File: src/rtl/uart_rx_multi.sv
// Oversampling UART receiver with configurable frame format, majority-vote bit
// sampling, break detection and a small RX FIFO drained by a req/ready handshake.
module uart_rx_multi #(
  parameter int unsigned DATA_BITS  = 8,
  parameter int unsigned PARITY     = 0,
  parameter int unsigned STOP_BITS  = 1,
  parameter int unsigned FIFO_DEPTH = 4
) (
  input  logic                          clk,
  input  logic                          reset_,
  input  logic [15:0]                   baud_div,
  input  logic                          uart_rx,
  output logic                          rx_req,
  input  logic                          rx_ready,
  output logic [DATA_BITS-1:0]          rx_data,
  output logic                          rx_parity_err,
  output logic                          rx_frame_err,
  output logic                          rx_break,
  output logic                          rx_overrun,
  input  logic                          overrun_clr,
  output logic [$clog2(FIFO_DEPTH):0]   fifo_level,
  output logic                          rx_active
);

  localparam int unsigned PTR_W   = $clog2(FIFO_DEPTH);
  localparam int unsigned LVL_W   = PTR_W + 1;
  localparam int unsigned ENTRY_W = DATA_BITS + 3;
  localparam int unsigned CNT_W   = 4;
  localparam int unsigned DIV_W   = 16;
  localparam bit          ODD     = (PARITY == 1);

  typedef enum logic [2:0] {
    S_IDLE, S_START, S_DATA, S_PARITY, S_STOP, S_BREAK_WAIT
  } state_t;

  state_t state, state_nxt;

  logic sync_d, sync_dd, line_p1;
  logic sync_dd_c, fall_c;

  logic [DIV_W-1:0]     div_reload, div_cnt, reload_c;
  logic [CNT_W-1:0]     sub_cnt, bit_cnt;
  logic                 samp7, samp8;
  logic                 tick_c, sample_c, bit_val_c;

  logic [DATA_BITS-1:0] shift_reg;
  logic                 par_bit, par_err, frm_err, stop_cnt;
  logic                 data_zero_c;
  logic                 start_c, shift_c, par_c, stop_c, wr_c, brk_c;

  logic                 wr_q;
  logic [ENTRY_W-1:0]   wr_entry;

  // Two-flop synchroniser plus one history flop for falling-edge detection
  always_ff @(posedge clk or negedge reset_) begin
    if (!reset_) begin
      sync_d  <= 1'b1;
      sync_dd <= 1'b1;
      line_p1 <= 1'b1;
    end else begin
      sync_d  <= uart_rx;
      sync_dd <= sync_d;
      line_p1 <= sync_dd;
    end
  end

  assign sync_dd_c   = sync_dd;
  assign fall_c      = line_p1 & ~sync_dd_c;
  assign reload_c    = (baud_div == 16'd0) ? 16'd0 : baud_div - 16'd1;
  assign tick_c      = (state != S_IDLE) && (div_cnt == '0);
  assign sample_c    = tick_c && (sub_cnt == 4'd9);
  assign bit_val_c   = (samp7 & samp8) | (samp7 & sync_dd_c) | (samp8 & sync_dd_c);
  assign data_zero_c = (shift_reg == '0);

  // State register; rx_active follows the next state so it is registered
  always_ff @(posedge clk or negedge reset_) begin
    if (!reset_) begin
      state     <= S_IDLE;
      rx_active <= 1'b0;
    end else begin
      state     <= state_nxt;
      rx_active <= (state_nxt != S_IDLE);
    end
  end

  always_comb begin
    state_nxt = state;
    start_c   = 1'b0;
    shift_c   = 1'b0;
    par_c     = 1'b0;
    stop_c    = 1'b0;
    wr_c      = 1'b0;
    brk_c     = 1'b0;
    case (state)
      S_IDLE: begin
        if (fall_c) begin
          start_c   = 1'b1;
          state_nxt = S_START;
        end
      end
      S_START: begin
        if (sample_c) state_nxt = bit_val_c ? S_IDLE : S_DATA;
      end
      S_DATA: begin
        if (sample_c) begin
          shift_c = 1'b1;
          if (bit_cnt == CNT_W'(DATA_BITS - 1))
            state_nxt = (PARITY != 0) ? S_PARITY : S_STOP;
        end
      end
      S_PARITY: begin
        if (sample_c) begin
          par_c     = 1'b1;
          state_nxt = S_STOP;
        end
      end
      S_STOP: begin
        if (sample_c) begin
          stop_c = 1'b1;
          // An all-zero frame through the first stop bit is a break
          if (!stop_cnt && !bit_val_c && data_zero_c && !par_bit) begin
            brk_c     = 1'b1;
            wr_c      = 1'b1;
            state_nxt = S_BREAK_WAIT;
          end else if ((STOP_BITS == 2) && !stop_cnt) begin
            state_nxt = S_STOP;
          end else begin
            wr_c      = 1'b1;
            state_nxt = S_IDLE;
          end
        end
      end
      S_BREAK_WAIT: begin
        if (sync_dd_c) state_nxt = S_IDLE;
      end
      default: state_nxt = S_IDLE;
    endcase
  end

  // Tick generator, sample capture and frame datapath
  always_ff @(posedge clk or negedge reset_) begin
    if (!reset_) begin
      div_reload <= '0;
      div_cnt    <= '0;
      sub_cnt    <= '0;
      bit_cnt    <= '0;
      samp7      <= 1'b1;
      samp8      <= 1'b1;
      shift_reg  <= '0;
      par_bit    <= 1'b0;
      par_err    <= 1'b0;
      frm_err    <= 1'b0;
      stop_cnt   <= 1'b0;
      wr_q       <= 1'b0;
      wr_entry   <= '0;
    end else begin
      wr_q <= wr_c;
      if (start_c) begin
        div_reload <= reload_c;
        div_cnt    <= reload_c;
        sub_cnt    <= '0;
        bit_cnt    <= '0;
        shift_reg  <= '0;
        par_bit    <= 1'b0;
        par_err    <= 1'b0;
        frm_err    <= 1'b0;
        stop_cnt   <= 1'b0;
      end else if (state != S_IDLE) begin
        if (tick_c) begin
          div_cnt <= div_reload;
          sub_cnt <= sub_cnt + 4'd1;
          if (sub_cnt == 4'd7) samp7 <= sync_dd_c;
          if (sub_cnt == 4'd8) samp8 <= sync_dd_c;
        end else begin
          div_cnt <= div_cnt - 16'd1;
        end
      end
      if (shift_c) begin
        shift_reg <= {bit_val_c, shift_reg[DATA_BITS-1:1]};
        bit_cnt   <= bit_cnt + 4'd1;
      end
      if (par_c) begin
        par_bit <= bit_val_c;
        par_err <= (^shift_reg) ^ bit_val_c ^ ODD;
      end
      if (stop_c) begin
        stop_cnt <= 1'b1;
        if (!bit_val_c) frm_err <= 1'b1;
      end
      if (wr_c) begin
        wr_entry <= brk_c ? {1'b1, 1'b1, 1'b0, {DATA_BITS{1'b0}}}
                          : {1'b0, frm_err | ~bit_val_c, par_err, shift_reg};
      end
    end
  end

  logic [ENTRY_W-1:0] mem [FIFO_DEPTH];
  logic [PTR_W-1:0]   wr_ptr, rd_ptr, rd_ptr_nxt;
  logic [LVL_W-1:0]   level_nxt;
  logic [ENTRY_W-1:0] head_nxt;
  logic               pop_c, push_c, drop_c, full_c;

  assign pop_c      = rx_req & rx_ready;
  assign full_c     = (fifo_level == LVL_W'(FIFO_DEPTH));
  assign push_c     = wr_q & (~full_c | pop_c);
  assign drop_c     = wr_q & full_c & ~pop_c;
  assign level_nxt  = fifo_level + LVL_W'(push_c) - LVL_W'(pop_c);
  assign rd_ptr_nxt = rd_ptr + PTR_W'(pop_c);

  // Next head entry: bypass the write data when the FIFO would otherwise drain
  always_comb begin
    head_nxt = '0;
    if (level_nxt != '0) begin
      if (fifo_level == LVL_W'(pop_c)) head_nxt = wr_entry;
      else                             head_nxt = mem[rd_ptr_nxt];
    end
  end

  always_ff @(posedge clk) begin
    if (push_c) mem[wr_ptr] <= wr_entry;
  end

  always_ff @(posedge clk or negedge reset_) begin
    if (!reset_) begin
      wr_ptr        <= '0;
      rd_ptr        <= '0;
      fifo_level    <= '0;
      rx_req        <= 1'b0;
      rx_data       <= '0;
      rx_parity_err <= 1'b0;
      rx_frame_err  <= 1'b0;
      rx_break      <= 1'b0;
      rx_overrun    <= 1'b0;
    end else begin
      if (push_c) wr_ptr <= wr_ptr + PTR_W'(1);
      rd_ptr     <= rd_ptr_nxt;
      fifo_level <= level_nxt;
      rx_req     <= (level_nxt != '0);
      {rx_break, rx_frame_err, rx_parity_err, rx_data} <= head_nxt;
      if (drop_c)           rx_overrun <= 1'b1;
      else if (overrun_clr) rx_overrun <= 1'b0;
    end
  end

`ifndef SYNTHESIS
  always_ff @(posedge clk) begin
    if (reset_ && wr_q)
      $display("uart_rx_multi %m: data=0x%h parity_err=%0b frame_err=%0b break=%0b dropped=%0b",
               wr_entry[DATA_BITS-1:0], wr_entry[DATA_BITS], wr_entry[DATA_BITS+1],
               wr_entry[DATA_BITS+2], drop_c);
  end
`endif

endmodule

File: config.mk
export PLATFORM = asap7
export DESIGN_NAME = uart_rx_multi
export DESIGN_NICKNAME = d
export VERILOG_FILES = /design/src/rtl/uart_rx_multi.sv
export SDC_FILE = /design/constraint.sdc
export NUM_CORES = 1
export LEC_CHECK = 0
export ABC_CLOCK_PERIOD_IN_PS = 270
export BUFFER_PORTS_ARGS = -buffer_cell BUFx2_ASAP7_75t_R
export CAP_MARGIN = 20
export CORE_MARGIN = 3
export CORE_UTILIZATION = 50
export CORNER = BC
export DETAILED_ROUTE_END_ITERATION = 16
export GPL_TIMING_DRIVEN = 0
export PLACE_DENSITY = 0.69
export RECOVER_POWER = 25
export SLEW_MARGIN = 25
export SYNTH_ARGS = -nofsm -noshare
export SYNTH_HDL_FRONTEND = slang
export SYNTH_SLANG_ARGS = --single-unit
File: constraint.sdc
# times in ps, capacitances in fF
create_clock -name clk -period 270 [get_ports clk]
set_input_delay 13.5 -clock clk [delete_from_list [all_inputs] [get_ports clk]]
set_output_delay 13.5 -clock clk [all_outputs]
set_load 3 [all_outputs]
# [After elaboration in Yosys (flattened, before gate mapping)]
# Memory sizes are Yosys's and may differ from the RTL's.
# Index checks and enable logic that the tools add are counted.
[totals] register_bits=93 ram_bits=44 in_bits=21 output_inout_bits=17 elab_cells=134 memories=1
[op_classes] n_addsub=8 n_eq_ne=11 muxes=44 bitwise=18 reduce_logical=25
[mem_list] name="mem" words=4 word_bits=11 read_ports=1 rd_ports_with_merged_regs=0 wr=1 line="197" source="logic [ENTRY_W-1:0] mem [FIFO_DEPTH];"
[op_table] cell="$mux W16" count=4
[op_table] cell="$mux W11" count=3
[op_table] cell="$logic_not A16 Y1" count=2
[op_table] cell="$sub A16 B1 Y16 const B" count=2
[op_table] cell="$mux W3" count=8
[op_table] cell="$mux W1" count=20
[op_table] cell="$mux W4" count=5
[op_table] cell="$pmux W3 S6" count=1
[op_table] cell="$mux W8" count=2
[op_table] cell="$reduce_bool A2 Y1" count=6
[op_table] cell="$eq A3 B3 Y1 const B" count=3
[op_table] cell="$reduce_bool A3 Y1" count=3
[op_table] cell="$add A4 B1 Y4 const B" count=2
[op_table] cell="$and A1 B1 Y1" count=8
[op_table] cell="$eq A4 B3 Y1 const B" count=2
[op_table] cell="$eq A4 B4 Y1 const B" count=2
[op_table] cell="$logic_not A8 Y1" count=1
[op_table] cell="$reduce_and A4 Y1" count=2
[op_table] cell="$reduce_xor A8 Y1" count=1
[op_table] cell="$eq A3 B2 Y1 const B" count=2
[op_table] cell="$logic_and A1 B1 Y1" count=5
[op_table] cell="$not A1 Y1" count=5
[op_table] cell="$or A1 B1 Y1" count=4
[op_table] cell="$add A3 B1 Y3" count=1
[op_table] cell="10 further kinds" count=12

# [Logic depth before layout (Yosys ltp)]
# Gate-level depths: netlist of the first run.
[depth] word_depth=11 mapped_depth=9

# [Worst setup path before layout of the first run]
# Ideal clock, no wire load.
[synth_timing] path_type="register to register" startpoint="register fifo_level[2]" endpoint="register rx_data[1]" setup_time_ps=5.9 t_arrival_ps=238.9 required_ps=264.1 setup_slack_ps=25.2 path_stages_with_launch=10 synth_period_minus_slack_ps=244.8 path_cell_list="DFFASRHQNx1 > INVx1 > AND3x1 > OA21x2 > NOR2x1 > FAx1 > XNOR2x2 > OR3x1 > BUFx2 > OA211x2"
[synth_via] elab_chain_len=8 word_cells_on_any_way=10 cone_classes="add/sub (2); eq/ne (2); mux (2); bitwise (3); reduce/logical (1)"
[synth_rtl] item="from (decl)" line="21" source="output logic [$clog2(FIFO_DEPTH):0] fifo_level,"
[synth_rtl] item="from (signal assigned)" line="237" source="fifo_level <= level_nxt;"
[synth_rtl] item="$eq A3 B3 Y1" line="204" source="assign full_c = (fifo_level == LVL_W'(FIFO_DEPTH));"
[synth_rtl] item="$not A1 Y1" line="205" source="assign push_c = wr_q & (~full_c | pop_c);"
[synth_rtl] item="$or A1 B1 Y1" line="205"
[synth_rtl] item="$and A1 B1 Y1" line="205"
[synth_rtl] item="$add A3 B1 Y3 *" line="207" source="assign level_nxt = fifo_level + LVL_W'(push_c) - LVL_W'(pop_c);"
[synth_rtl] item="$sub A3 B1 Y3 *" line="207"
[synth_rtl] item="via level_nxt[2]" line="199" source="logic [LVL_W-1:0] level_nxt;"
[synth_rtl] item="$reduce_bool A3 Y1 *" line="213" source="if (level_nxt != '0) begin"
[synth_rtl] item="$mux W11 *" line="213"
[synth_rtl] item="via head_nxt[1]" line="200" source="logic [ENTRY_W-1:0] head_nxt;"
[synth_rtl] item="to (signal assigned)" line="239" source="{rx_break, rx_frame_err, rx_parity_err, rx_data} <= head_nxt;"
[synth_rtl] item="to (decl)" line="15" source="output logic [DATA_BITS-1:0] rx_data,"
# Mark *: on every way through the listed nets, which the timed path passes. The rest lies on a longest branch.
# A chain may end at the register's enable or synchronous reset.

# [Final worst setup path of the first run]
[layout_timing] startpoint="register fifo_level[1]" endpoint="register rx_parity_err"
[layout_via] elab_chain_len=8 word_cells_on_any_way=10 cone_classes="add/sub (2); eq/ne (2); mux (2); bitwise (3); reduce/logical (1)"
[layout_rtl] item="$eq A3 B3 Y1" line="204"
[layout_rtl] item="$not A1 Y1" line="205"
[layout_rtl] item="$or A1 B1 Y1" line="205"
[layout_rtl] item="$and A1 B1 Y1" line="205"
[layout_rtl] item="$add A3 B1 Y3 *" line="207"
[layout_rtl] item="$sub A3 B1 Y3 *" line="207"
[layout_rtl] item="via level_nxt[2]" line="199"
[layout_rtl] item="$reduce_bool A3 Y1 *" line="213"
[layout_rtl] item="$mux W11 *" line="213"
[layout_rtl] item="via head_nxt[8]" line="200"
[layout_rtl] item="to (signal assigned)" line="239"
[layout_rtl] item="to (decl)" line="16" source="output logic rx_parity_err,"
# Marks and branches as above.

==> reports/summary.md, run 1 <==
• status: completed
• vias after detailed routing: 7172
• max FFs per register: 44
• die width: 20.4 um
• Synth Warn #: 1
• clock-pin slew of the registers on the worst-case setup and hold paths: 12 ps
• placed wire-length estimate: 1530 um
• prevailing post-synth register cell: DFFASRHQNx1
• dominant cell type by area after synthesis: DFFASRHQNx1
• height of the chip: 20.4 um
• largest cells by area after synthesis: DFFASRHQNx1, DFFHQNx1, AOI21x1, AND2x2, AO21x1
• wire length on M4: 141 um
• top flop regs: mem x44, div_cnt x16, div_reload x16
• proportion of layout cells with a drive suffix above 1: 35.4%
• summed negative setup slack over all endpoints: 0 ps
• largest reg by FF count: mem
• RSZ-0062 raised after global routing: no
• Worst Tran Pin Value: 155 ps
• std cell rows: 52
• Post-synth top cells: DFFASRHQNx1, AOI21x1, AND2x2
• All-Layer GR Usage: 6.05%
• final RePlAce weighted congestion: 0.565
• synthesized-area fraction occupied by and/or/nand/nor cells: 18.5%
• count of boundary I/O pins: 38
• clock tree skew after final layout: 5.11 ps
• Leakage: 70.7 nW
• Max Buffers Root-to-Sink: 2
• share of synthesized registers carrying an async set or reset: 67.9%
• First-pass DRT Iterations: 4
• Total Nets Final: 932
• antenna diode instance count: 0
• data required time at the worst endpoint: 326 ps
• classification of the worst-slack hold path: in2reg
• parity-gate share of the synthesized area counting xor and xnor cells: 3.86%
• average via count per standard cell: 6.98
• hold depth: 4
• Setup crit end kind: flip-flop
• final period utilization: 95.8%
• gr ovfl total: 0
• Yosys top cell area share: 34.0%
• WL per Instance: 1.98 um
• post-route minimum period: 259 ps
• clock tree from TritonCTS: built
• depth of the worst register-to-register path: 8
• Initial DRC Count: 230
• DRT Wirelength: 2030 um
• Initial Utilization: 51.4%
• portion of the post-synthesis area used by sequential elements: 46.3%
• I/O Buffers: 36
• remaining routing DRC violations: 0
• antenna violation net count after detailed routing: 0
• worst-case headroom to the max-slew limit: 51.7%
• maximum level of the CTS H-tree: 4
• pin count of the biggest net entering global routing: 43
• final setup fails: 0
• count of cell types in the netlist: 36
• clock sink count: 137
• maximum net fanout on the critical path: 10
• post-synthesis adder-cell area fraction: 0.323%
• complex-gate fraction of the synthesized area: 25.6%
• dominant combinational cell family by area after synthesis: compound AO/OA/AOI/OAI gates
• crit path kind: reg2reg
• vias in the first global route: 6771
• final max-slew violation count: 0
• Area Growth Syn to Fin: 20.4%
• Critical Path Start Type: flip-flop
• clock insertion delay at the later pin of the skew report: 63 ps
• maximum frequency from static timing analysis: 3870 MHz
• synthesized area per cell: 0.148 um^2
• first-pass GRT wire length: 3340 um
• combined area of all synthesized cells: 104 um^2
• top-count cell post-synth: DFFASRHQNx1
• register bit count reported by yosys: 137
• WL M2: 797 um
• die area: 416 um^2
• largest vdd supply drop: 7.31 mV
• Core Footprint: 202 um^2
• cell count after synthesis: 699
• CTS Buf Count: 17
• core occupancy in the finished layout: 61.9%
• worst path arrival time: 315 ps
• max cap viols: 0
• clock tree root driver cell: BUFx4
• PwrDens: 21800 nW/um^2
• number of hold-slack violations in the final timing report: 0
• M3 wire len: 1020 um
-- layer usage --
metal	share of wire (%)	vias up	track usage, %
M7	0	-	0
M1	-	2754	-
M3	50	327	12.2
M2	39	4041	14.0
M5	3.4	0	1.82
M6	0	0	0
M4	6.9	50	1.35
-- power breakdown --
| part | switching, W | internal, W |
|---|---|---|
| registers | 0.000116 | 0.000863 |
| clock network | 0.000378 | 0.000443 |
| logic | 0.000455 | 0.000467 |
-- worst max-delay path, stage by stage (launching register included) --
cell and delay (ps):
DFFASRHQNx1 58, AND3x1 32, OA21x2 22, NOR2x1 10
FAx1 20, XNOR2x2 30, OR3x1 25, BUFx2 23
OA211x2 31
-- cells in the final DEF, fill, tap and decap left out, types with 2 or more instances in the layout --
master,instances
OAI21x1,30
TIEHIx1,93
AND4x1,14
CKINVDCx5p33,4
OAI22x1,4
OR2x2,9
AOI21x1,82
AO21x1,48
OA21x2,32
BUFx3,4
BUFx6f,3
XOR2x2,9
OR4x1,6
INVx6,3
BUFx10,16
DFFHQNx1,44
AND2x2,57
AND4x2,2
AND5x1,5
INVx1,47
BUFx2,137
AOI211x1,12
OA211x2,21
AO221x1,3
DFFASRHQNx1,93
NOR2x1,15
OR3x1,32
CKINVDCx6p67,3
INVx3,2
INVx4,2
NAND2x1,30
XNOR2x2,16
AND3x1,31
NOR3x1,4
-- layout make-up --
class | instances | area (um^2)
Fill cell | 989 | 76.8
Multi-Input combinational cell | 470 | 50.1
Sequential cell | 137 | 48.1
Timing Repair Buffer | 100 | 7.29
Tie cell | 93 | 4.07
Clock buffer | 18 | 3.81
Buffer | 44 | 3.48
Tap cell | 104 | 3.03
Clock inverter | 14 | 3.00
Inverter | 47 | 2.06
-- kinds of logic (layout without fill, tap and decap cells) --
kind of cell	count (synthesis)	count (layout)
XOR/XNOR	25	25
adder cells (fa/ha/maj)	2	2
other	1	93
AO/OA/AOI/OAI	235	235
AND/OR/NAND/NOR	208	208
flip-flops	137	137
buffers and inverters	91	223
-- stage by stage --
| stage | setup slack (ps) | area [um^2] | cells | total power, W | hold WS, ps |
|---|---|---|---|---|---|
| 6_report | 11.4 | 125 | 1027 | 0.00272 | 3.09 |
| 5_1_grt | 4.95 | 125 | 1027 | 0.00281 | 0.209 |
| 4_1_cts | 11.9 | 125 | 1027 | 0.00274 | 0.193 |
| 3_5_place_dp | 14.8 | 114 | 933 | 0.00190 | 14.9 |
| 3_3_place_gp | 18.6 | 113 | 931 | 0.00188 | 14.8 |
| 2_1_floorplan | 25.2 | 108 | 791 | 0.00174 | -12.3 |
-- path summary, 6_finish.rpt --
check	startpoint	to	slack, ps
min in group asynchronous	reset_	wr_entry[2]$_DFFE_PN0P_	10
max in group asynchronous	reset_	div_reload[5]$_DFFE_PN0P_	156
worst min register to register	sync_d$_DFF_PN1_	sync_dd$_DFF_PN1_	34
worst min-delay path	baud_div[14]	div_reload[15]$_DFFE_PN0P_	3
worst max register to register	fifo_level[1]$_DFF_PN0_	rx_parity_err$_DFF_PN0_	11
worst max-delay path	fifo_level[1]$_DFF_PN0_	rx_parity_err$_DFF_PN0_	11
-- what timing repair did --
| item | in CTS | in global routing |
|---|---|---|
| endpoints found under the setup margin | 0 | 0 |
| setup buffers | 0 | 0 |
| resized for setup | 0 | 0 |
| endpoints found under the hold margin | 124 | 0 |
| hold buffers | 62 | 0 |
Note: power is estimated with default switching activity, not from simulation.
==> inputs of run 2 (changes only) <==
--- a/config.mk
+++ b/config.mk
@@ -9,13 +9,13 @@
 export BUFFER_PORTS_ARGS = -buffer_cell BUFx2_ASAP7_75t_R
 export CAP_MARGIN = 20
 export CORE_MARGIN = 3
-export CORE_UTILIZATION = 50
+export CORE_UTILIZATION = 59
 export CORNER = BC
 export DETAILED_ROUTE_END_ITERATION = 16
 export GPL_TIMING_DRIVEN = 0
-export PLACE_DENSITY = 0.69
+export PLACE_DENSITY = 0.79
 export RECOVER_POWER = 25
-export SLEW_MARGIN = 25
+export SLEW_MARGIN = 40
 export SYNTH_ARGS = -nofsm -noshare
 export SYNTH_HDL_FRONTEND = slang
 export SYNTH_SLANG_ARGS = --single-unit
==> reports/summary.md, run 2 (synthesized netlist as in run 1, its figures left out) <==
• clock tree skew after final layout: 3.92 ps, -1.18 ps
• number of gates given a new drive strength after cts: 0, unchanged
• summed negative setup slack over all endpoints: 0 ps, unchanged
• Core Footprint: 171 um^2, -15%
• WL per Instance: 2.02 um, +2.3%
• die area: 371 um^2, -11%
• post-route minimum period: 259 ps, +0.261 ps
• DRT Wirelength: 2060 um, +1.3%
• final period utilization: 95.9%, +0.097 points
• Area Growth Syn to Fin: 18.8%
• Total Nets Final: 930, -0.21%
• maximum net fanout on the critical path: 10, unchanged
• maximum level of the CTS H-tree: 4, unchanged
• First-pass DRT Iterations: 4, unchanged
• commonest non-fill, non-tap cell in the layout: BUFx2
• final RePlAce weighted congestion: 0.550, -2.8%
• worst-case headroom to the max-slew limit: 58.7%, +7.0 points
• average via count per standard cell: 7.09, +1.5%
• height of the chip: 19.3 um, -5.6%
• clock insertion delay at the later pin of the skew report: 62 ps, about the same
• std cell rows: 48, -7.7%
• largest reg by FF count: mem
• clock tree root driver cell: BUFx4
• Critical path origin: state[0]$_DFF_PN0_
• area taken by multi-input logic gates: 50.1 um^2, unchanged
• final setup fails: 0, unchanged
• clock-pin slew of the registers on the worst-case setup and hold paths: 13 ps, about the same
• vias in the first global route: 6933, +2.4%
• Leakage: 70.6 nW, about the same
• largest vdd supply drop: 6.47 mV, -11%
• Max Buffers Root-to-Sink: 2, unchanged
• Worst Tran Pin Value: 132 ps, -22.3 ps
• data required time at the worst endpoint: 327 ps, about the same
• depth of the worst register-to-register path: 8, unchanged
• flip-flop and latch area: 48.1 um^2, unchanged
• count of boundary I/O pins: 38, unchanged
• antenna violation net count after detailed routing: 0, unchanged
• post-route design area: 123 um^2, -1.3%
• clock tree from TritonCTS: built
• max FFs per register: 44, unchanged
• classification of the worst-slack hold path: in2reg
• total of hold buffers inserted after clock tree synthesis: 60, -3.2%
• clock sink count: 137, unchanged
• Initial Utilization: 60.5%, +9.1 points
• crit path kind: reg2reg
• PwrDens: 22100 nW/um^2, +1.3%
• proportion of layout cells with a drive suffix above 1: 35.2%, -0.25 points
• placed standard-cell area: 114 um^2, -0.20%
• post-CTS setup buffers: 0, unchanged
• least setup slack across all paths after layout: 11.1 ps, -0.261 ps
• Initial DRC Count: 131, -43%
• Reg2Reg Capture Point: div_reload[2]$_DFFE_PN0P_
• vias after detailed routing: 7208, +0.50%
• gr ovfl total: 0, unchanged
• most used cells in the layout excluding fill and tap cells: BUFx2, DFFASRHQNx1, TIEHIx1
• placed wire-length estimate: 1490 um, -2.5%
• number of filler cells placed in the layout: 796, -20%
• Setup crit end kind: flip-flop
• Crit Reg-Reg Startpoint: state[0]$_DFF_PN0_
• antenna diode instance count: 0, unchanged
• max cap viols: 0, unchanged
• number of hold-slack violations in the final timing report: 0, unchanged
• core occupancy in the finished layout: 71.9%, +10 points
• top flop regs: mem x44, div_cnt x16, div_reload x16
• I/O Buffers: 36, unchanged
• status: completed
• flop2flop setup slack: 11 ps, about the same
• RSZ-0062 raised after global routing: no
• All-Layer GR Usage: 6.90%, +0.85 points
• maximum frequency from static timing analysis: 3860 MHz, -0.10%
• worst setup path endpoint: div_reload[2]$_DFFE_PN0P_
• pin count of the biggest net entering global routing: 39, -9.3%
• CTS Buf Count: 17, unchanged
• Hold Slack: 3.24 ps, +0.149 ps
• final max-slew violation count: 0, unchanged
• die width: 19.3 um, -5.6%
• worst path arrival time: 316 ps, about the same
• Critical Path Start Type: flip-flop
• remaining routing DRC violations: 0, unchanged
• first-pass GRT wire length: 3390 um, +1.3%
• pre-CTS setup slack: 17.2 ps, +2.37 ps
-- run 2: worst min path at each step --
stage	from	end	slack, ps	cells past startpoint
2_1_floorplan	reset_	line_p1$_DFF_PN1_	-12	0
3_3_place_gp	uart_rx	sync_d$_DFF_PN1_	15	1
3_5_place_dp	uart_rx	sync_d$_DFF_PN1_	15	1
4_1_cts	baud_div[14]	div_reload[15]$_DFFE_PN0P_	0.6	4
5_1_grt	baud_div[14]	div_reload[15]$_DFFE_PN0P_	0.5	4
6_report	baud_div[14]	div_reload[15]$_DFFE_PN0P_	3	4
-- run 2: stage by stage --
step	std cells	total power (W)
final	1017	0.00272
after global routing	1017	0.00280
after CTS	1017	0.00273
after detailed placement	925	0.00190
after global placement	923	0.00188
after floorplan	791	0.00174
-- run 2: layout make-up --
type	count	area share, %
clock buffer	21	3.52
clock inverter	11	0.993
tie	93	3.30
buffer	44	2.83
inverter	47	1.67
tap	96	2.27
multi-input combinational	470	40.6
timing repair buffer	98	5.79
sequential	137	39.0
-- run 2: critical path, stage by stage (launching register included) --
cell and delay [ps]:
DFFASRHQNx1 39, BUFx2 24, AND3x1 25, AND3x1 29, BUFx2 31, BUFx2 36, BUFx2 38, OAI21x1 10
BUFx2 15
-- run 2: power by group --
part           internal [W]  switching (W)  total [W]  leakage [nW]
Combinational      0.000465       0.000458   0.000923          49.8
Sequential         0.000864       0.000119   0.000983          15.8
Clock              0.000480       0.000338   0.000818          4.94
Total               0.00181       0.000915    0.00272          70.6
-- run 2: layer usage --
layer	GRT usage (%)	wire length, um	up-vias
M6	0	0	0
M7	0	0	-
M5	2.07	67	0
M1	-	-	2750
M4	1.66	173	49
M2	15.4	757	3986
M3	14.3	1060	423
==> inputs of run 3 (changes only) <==
--- a/config.mk
+++ b/config.mk
@@ -5,6 +5,7 @@
 export SDC_FILE = /design/constraint.sdc
 export NUM_CORES = 1
 export LEC_CHECK = 0
+export ABC_AREA = 1
 export ABC_CLOCK_PERIOD_IN_PS = 270
 export BUFFER_PORTS_ARGS = -buffer_cell BUFx2_ASAP7_75t_R
 export CAP_MARGIN = 20
@@ -12,7 +13,6 @@
 export CORE_UTILIZATION = 59
 export CORNER = BC
 export DETAILED_ROUTE_END_ITERATION = 16
-export GPL_TIMING_DRIVEN = 0
 export PLACE_DENSITY = 0.79
 export RECOVER_POWER = 25
 export SLEW_MARGIN = 40
==> reports/summary.md, run 3 <==
• top-count cell post-synth: AO21x1
• max cap viols: 0, unchanged
• portion of the post-synthesis area used by sequential elements: 44.3%, -2.0 points
• max FFs per register: 44, unchanged
• most frequent cell on the critical path: NOR2x1
• gr ovfl total: 0, unchanged
• number of buffers and inverters on the critical path: 1, -4
• most used cells in the layout excluding fill and tap cells: AO21x1, INVx1, DFFASRHQNx1, TIEHIx1, BUFx2
• Initial DRC Count: 133, +1.5%
• antenna diode instance count: 0, unchanged
• die width: 19.6 um, +1.5%
• clock tree from TritonCTS: built
• clock sink count: 137, unchanged
• final RePlAce weighted congestion: 0.547, -0.47%
• vias in the first global route: 6846, -1.3%
• Worst path max stage delay: 44 ps, +6 ps
• count of cell types in the netlist: 40, +11%
• std cell rows: 49, +2.1%
• vias after detailed routing: 6983, -3.1%
• count of boundary I/O pins: 38, unchanged
• largest reg by FF count: mem
• depth of the worst register-to-register path: 10, +2
• Area Growth Syn to Fin: 15.8%
• status: completed
• height of the chip: 19.6 um, +1.5%
• Max Buffers Root-to-Sink: 2, unchanged
• CTS Buf Count: 17, unchanged
• prevailing post-synth register cell: DFFASRHQNx1
• first-pass GRT wire length: 3180 um, -6.2%
• Post-synth top cells: AO21x1, INVx1, DFFASRHQNx1
• First-pass DRT Iterations: 3, -1
• Reg2Reg Capture Point: rx_data[5]$_DFF_PN0_
• All-Layer GR Usage: 6.14%, -0.76 points
• top flop regs: mem x44, div_cnt x16, div_reload x16
• commonest non-fill, non-tap cell in the layout: AO21x1
• number of filler cells placed in the layout: 872, +9.5%
• maximum net fanout on the critical path: 12, +2
• register bit count reported by yosys: 137, unchanged
• pin count of the biggest net entering global routing: 37, -5.1%
• average via count per standard cell: 6.56, -7.5%
• DRT Wirelength: 1910 um, -7.0%
• I/O Buffers: 37, +2.8%
• Setup crit end kind: flip-flop
• remaining routing DRC violations: 0, unchanged
• antenna violation net count after detailed routing: 0, unchanged
• data required time at the worst endpoint: 314 ps, -13 ps
• WL per Instance: 1.80 um, -11%
• largest cells by area after synthesis: DFFASRHQNx1, DFFHQNx1, AO21x1, OAI21x1, AOI21x1
• worst path cell trace: NOR2x1 > NOR2x1 > AO21x2 > XNOR2x2 > AND2x2 > FAx1 > XOR2x2 > INVx1 > AND3x4 > AOI21x1
• # placed instances: 983, +6.3%
• dominant cell type by area after synthesis: DFFASRHQNx1
• largest vdd supply drop: 6.40 mV, -1.1%
• fin cells: 1065, +4.7%
• Critical-path top delay cell: DFFASRHQNx1
• Critical path origin: rx_req$_DFF_PN0_
• share of synthesized registers carrying an async set or reset: 67.9%, unchanged
• flop2flop setup slack: 8 ps, -3 ps
• PwrDens: 21100 nW/um^2, -4.3%
• classification of the worst-slack hold path: in2reg
• maximum frequency from static timing analysis: 3810 MHz, -1.3%
• worst path arrival time: 307 ps, -10 ps
• clock tree root driver cell: BUFx4
• hold depth: 6, +2
• Top delay family on crit path: simple AND/OR/NAND/NOR gates
• clock-pin slew of the registers on the worst-case setup and hold paths: 11 ps, -2 ps
• final period utilization: 97.1%, +1.2 points
• combined area of all synthesized cells: 108 um^2, +4.5%
• final max-slew violation count: 0, unchanged
• worst-case headroom to the max-slew limit: 63.8%, +5.1 points
• die area: 382 um^2, +3.1%
• Total Nets Final: 976, +4.9%
• synthesized area per cell: 0.140 um^2, -5.7%
• Worst Tran Pin Value: 116 ps, -16.4 ps
• RSZ-0062 raised after global routing: no
• crit path kind: reg2reg
• summed negative setup slack over all endpoints: 0 ps, unchanged
• Synth Warn #: 1, unchanged
• maximum level of the CTS H-tree: 4, unchanged
• clock insertion delay at the later pin of the skew report: 64 ps, about the same
• Leakage: 68.6 nW, -2.9%
• clock tree skew after final layout: 6.27 ps, +2.35 ps
• worst hold endpoint: div_reload[11]$_DFFE_PN0P_
• placed wire-length estimate: 1430 um, -4.2%
• cell count after synthesis: 775, +11%
• proportion of layout cells with a drive suffix above 1: 27.6%, -7.6 points
• Core Footprint: 179 um^2, +4.2%
• hold_sp: baud_div[11]
• final setup fails: 0, unchanged
• Crit Reg-Reg Startpoint: rx_req$_DFF_PN0_
• Initial Utilization: 60.7%, +0.20 points
• number of hold-slack violations in the final timing report: 0, unchanged
• post-route minimum period: 262 ps, +3.32 ps
• Critical Path Start Type: flip-flop
• Yosys top cell area share: 32.5%, -1.5 points
run 3: cell types whose count changed after synthesis, moves of 21 or more:
cell	delta
NOR2x1	+36
OR3x1	-30
OA211x2	-21
AND2x2	-30
INVx1	+50
OAI21x1	+34
AO21x1	+62
AOI21x1	-40
run 3: how the worst max path moves through the flow:
stage	cells past startpoint	to	slack, ps
finish	10	rx_data[5]$_DFF_PN0_	8
global route	9	wr_entry[6]$_DFFE_PN0P_	1
CTS	10	rx_data[7]$_DFF_PN0_	7
detailed placement	10	rx_data[7]$_DFF_PN0_	10
global placement	10	rx_data[3]$_DFF_PN0_	18
floorplan	11	rx_data[1]$_DFF_PN0_	6
run 3: logic make-up (layout without fill, tap and decap cells):
logic type,count (synthesis),count (layout),share of synthesized area (%)
simple gates,201,201,18.4
fa+ha+maj,2,2,0.309
xor+xnor,35,35,5.18
buf+inv,142,242,7.17
other cells,1,93,0.0403
compound gates,257,257,24.6
flops,137,137,44.3
run 3: timing repair:
item / CTS / global route
setup endpoints to repair: 0 / 9
endpoints found under the hold margin: 52 / 0
setup buffers: 0 / 1
hold buffers: 49 / 0
gates resized for setup: 0 / 3
run 3: layer usage:
metal	vias to the layer above	global-route usage, %	routed length [um]
M1	2784	-	-
M2	3878	12.0	661
M3	286	14.0	1060
M4	35	2.04	157
M5	0	1.48	35
M6	0	0	0
M7	-	0	0
run 3: metrics by stage:
stage / instance area [um^2] / total power (W) / setup WS, ps / util [%] / hold slack (ps)
floorplan: 112 / 0.00172 / 5.72 / - / -12.3
global placement: 117 / 0.00185 / 18.0 / 65.4 / 14.7
detailed placement: 117 / 0.00187 / 9.91 / 65.4 / 14.7
CTS: 125 / 0.00265 / 7.00 / 70.2 / 0.0854
global route: 126 / 0.00274 / 1.05 / 70.3 / 1.97
finish: 126 / 0.00265 / 7.79 / 70.3 / 1.08
run 3: area by class of cell:
| class | count | area [um^2] | share of cell area [%] |
|---|---|---|---|
| Tie cell | 93 | 4.07 | 3.24 |
| Tap cell | 98 | 2.86 | 2.28 |
| Timing Repair Buffer | 108 | 8.27 | 6.58 |
| Clock inverter | 5 | 0.365 | 0.290 |
| Multi-Input combinational cell | 495 | 52.7 | 41.9 |
| Sequential cell | 137 | 48.1 | 38.3 |
| Inverter | 102 | 4.58 | 3.64 |
| Clock buffer | 27 | 4.69 | 3.74 |
run 3: power by group:
group          internal, W  switching [W]
clock network     0.000474       0.000299
logic             0.000480       0.000520
registers         0.000805      0.0000769
total              0.00176       0.000896
run 3: worst min-delay path, stage by stage:
cell     delay [ps]
BUFx2            11
BUFx2            13
OA21x2           11
OR2x2            15
OAI21x1           7
OAI21x1           5
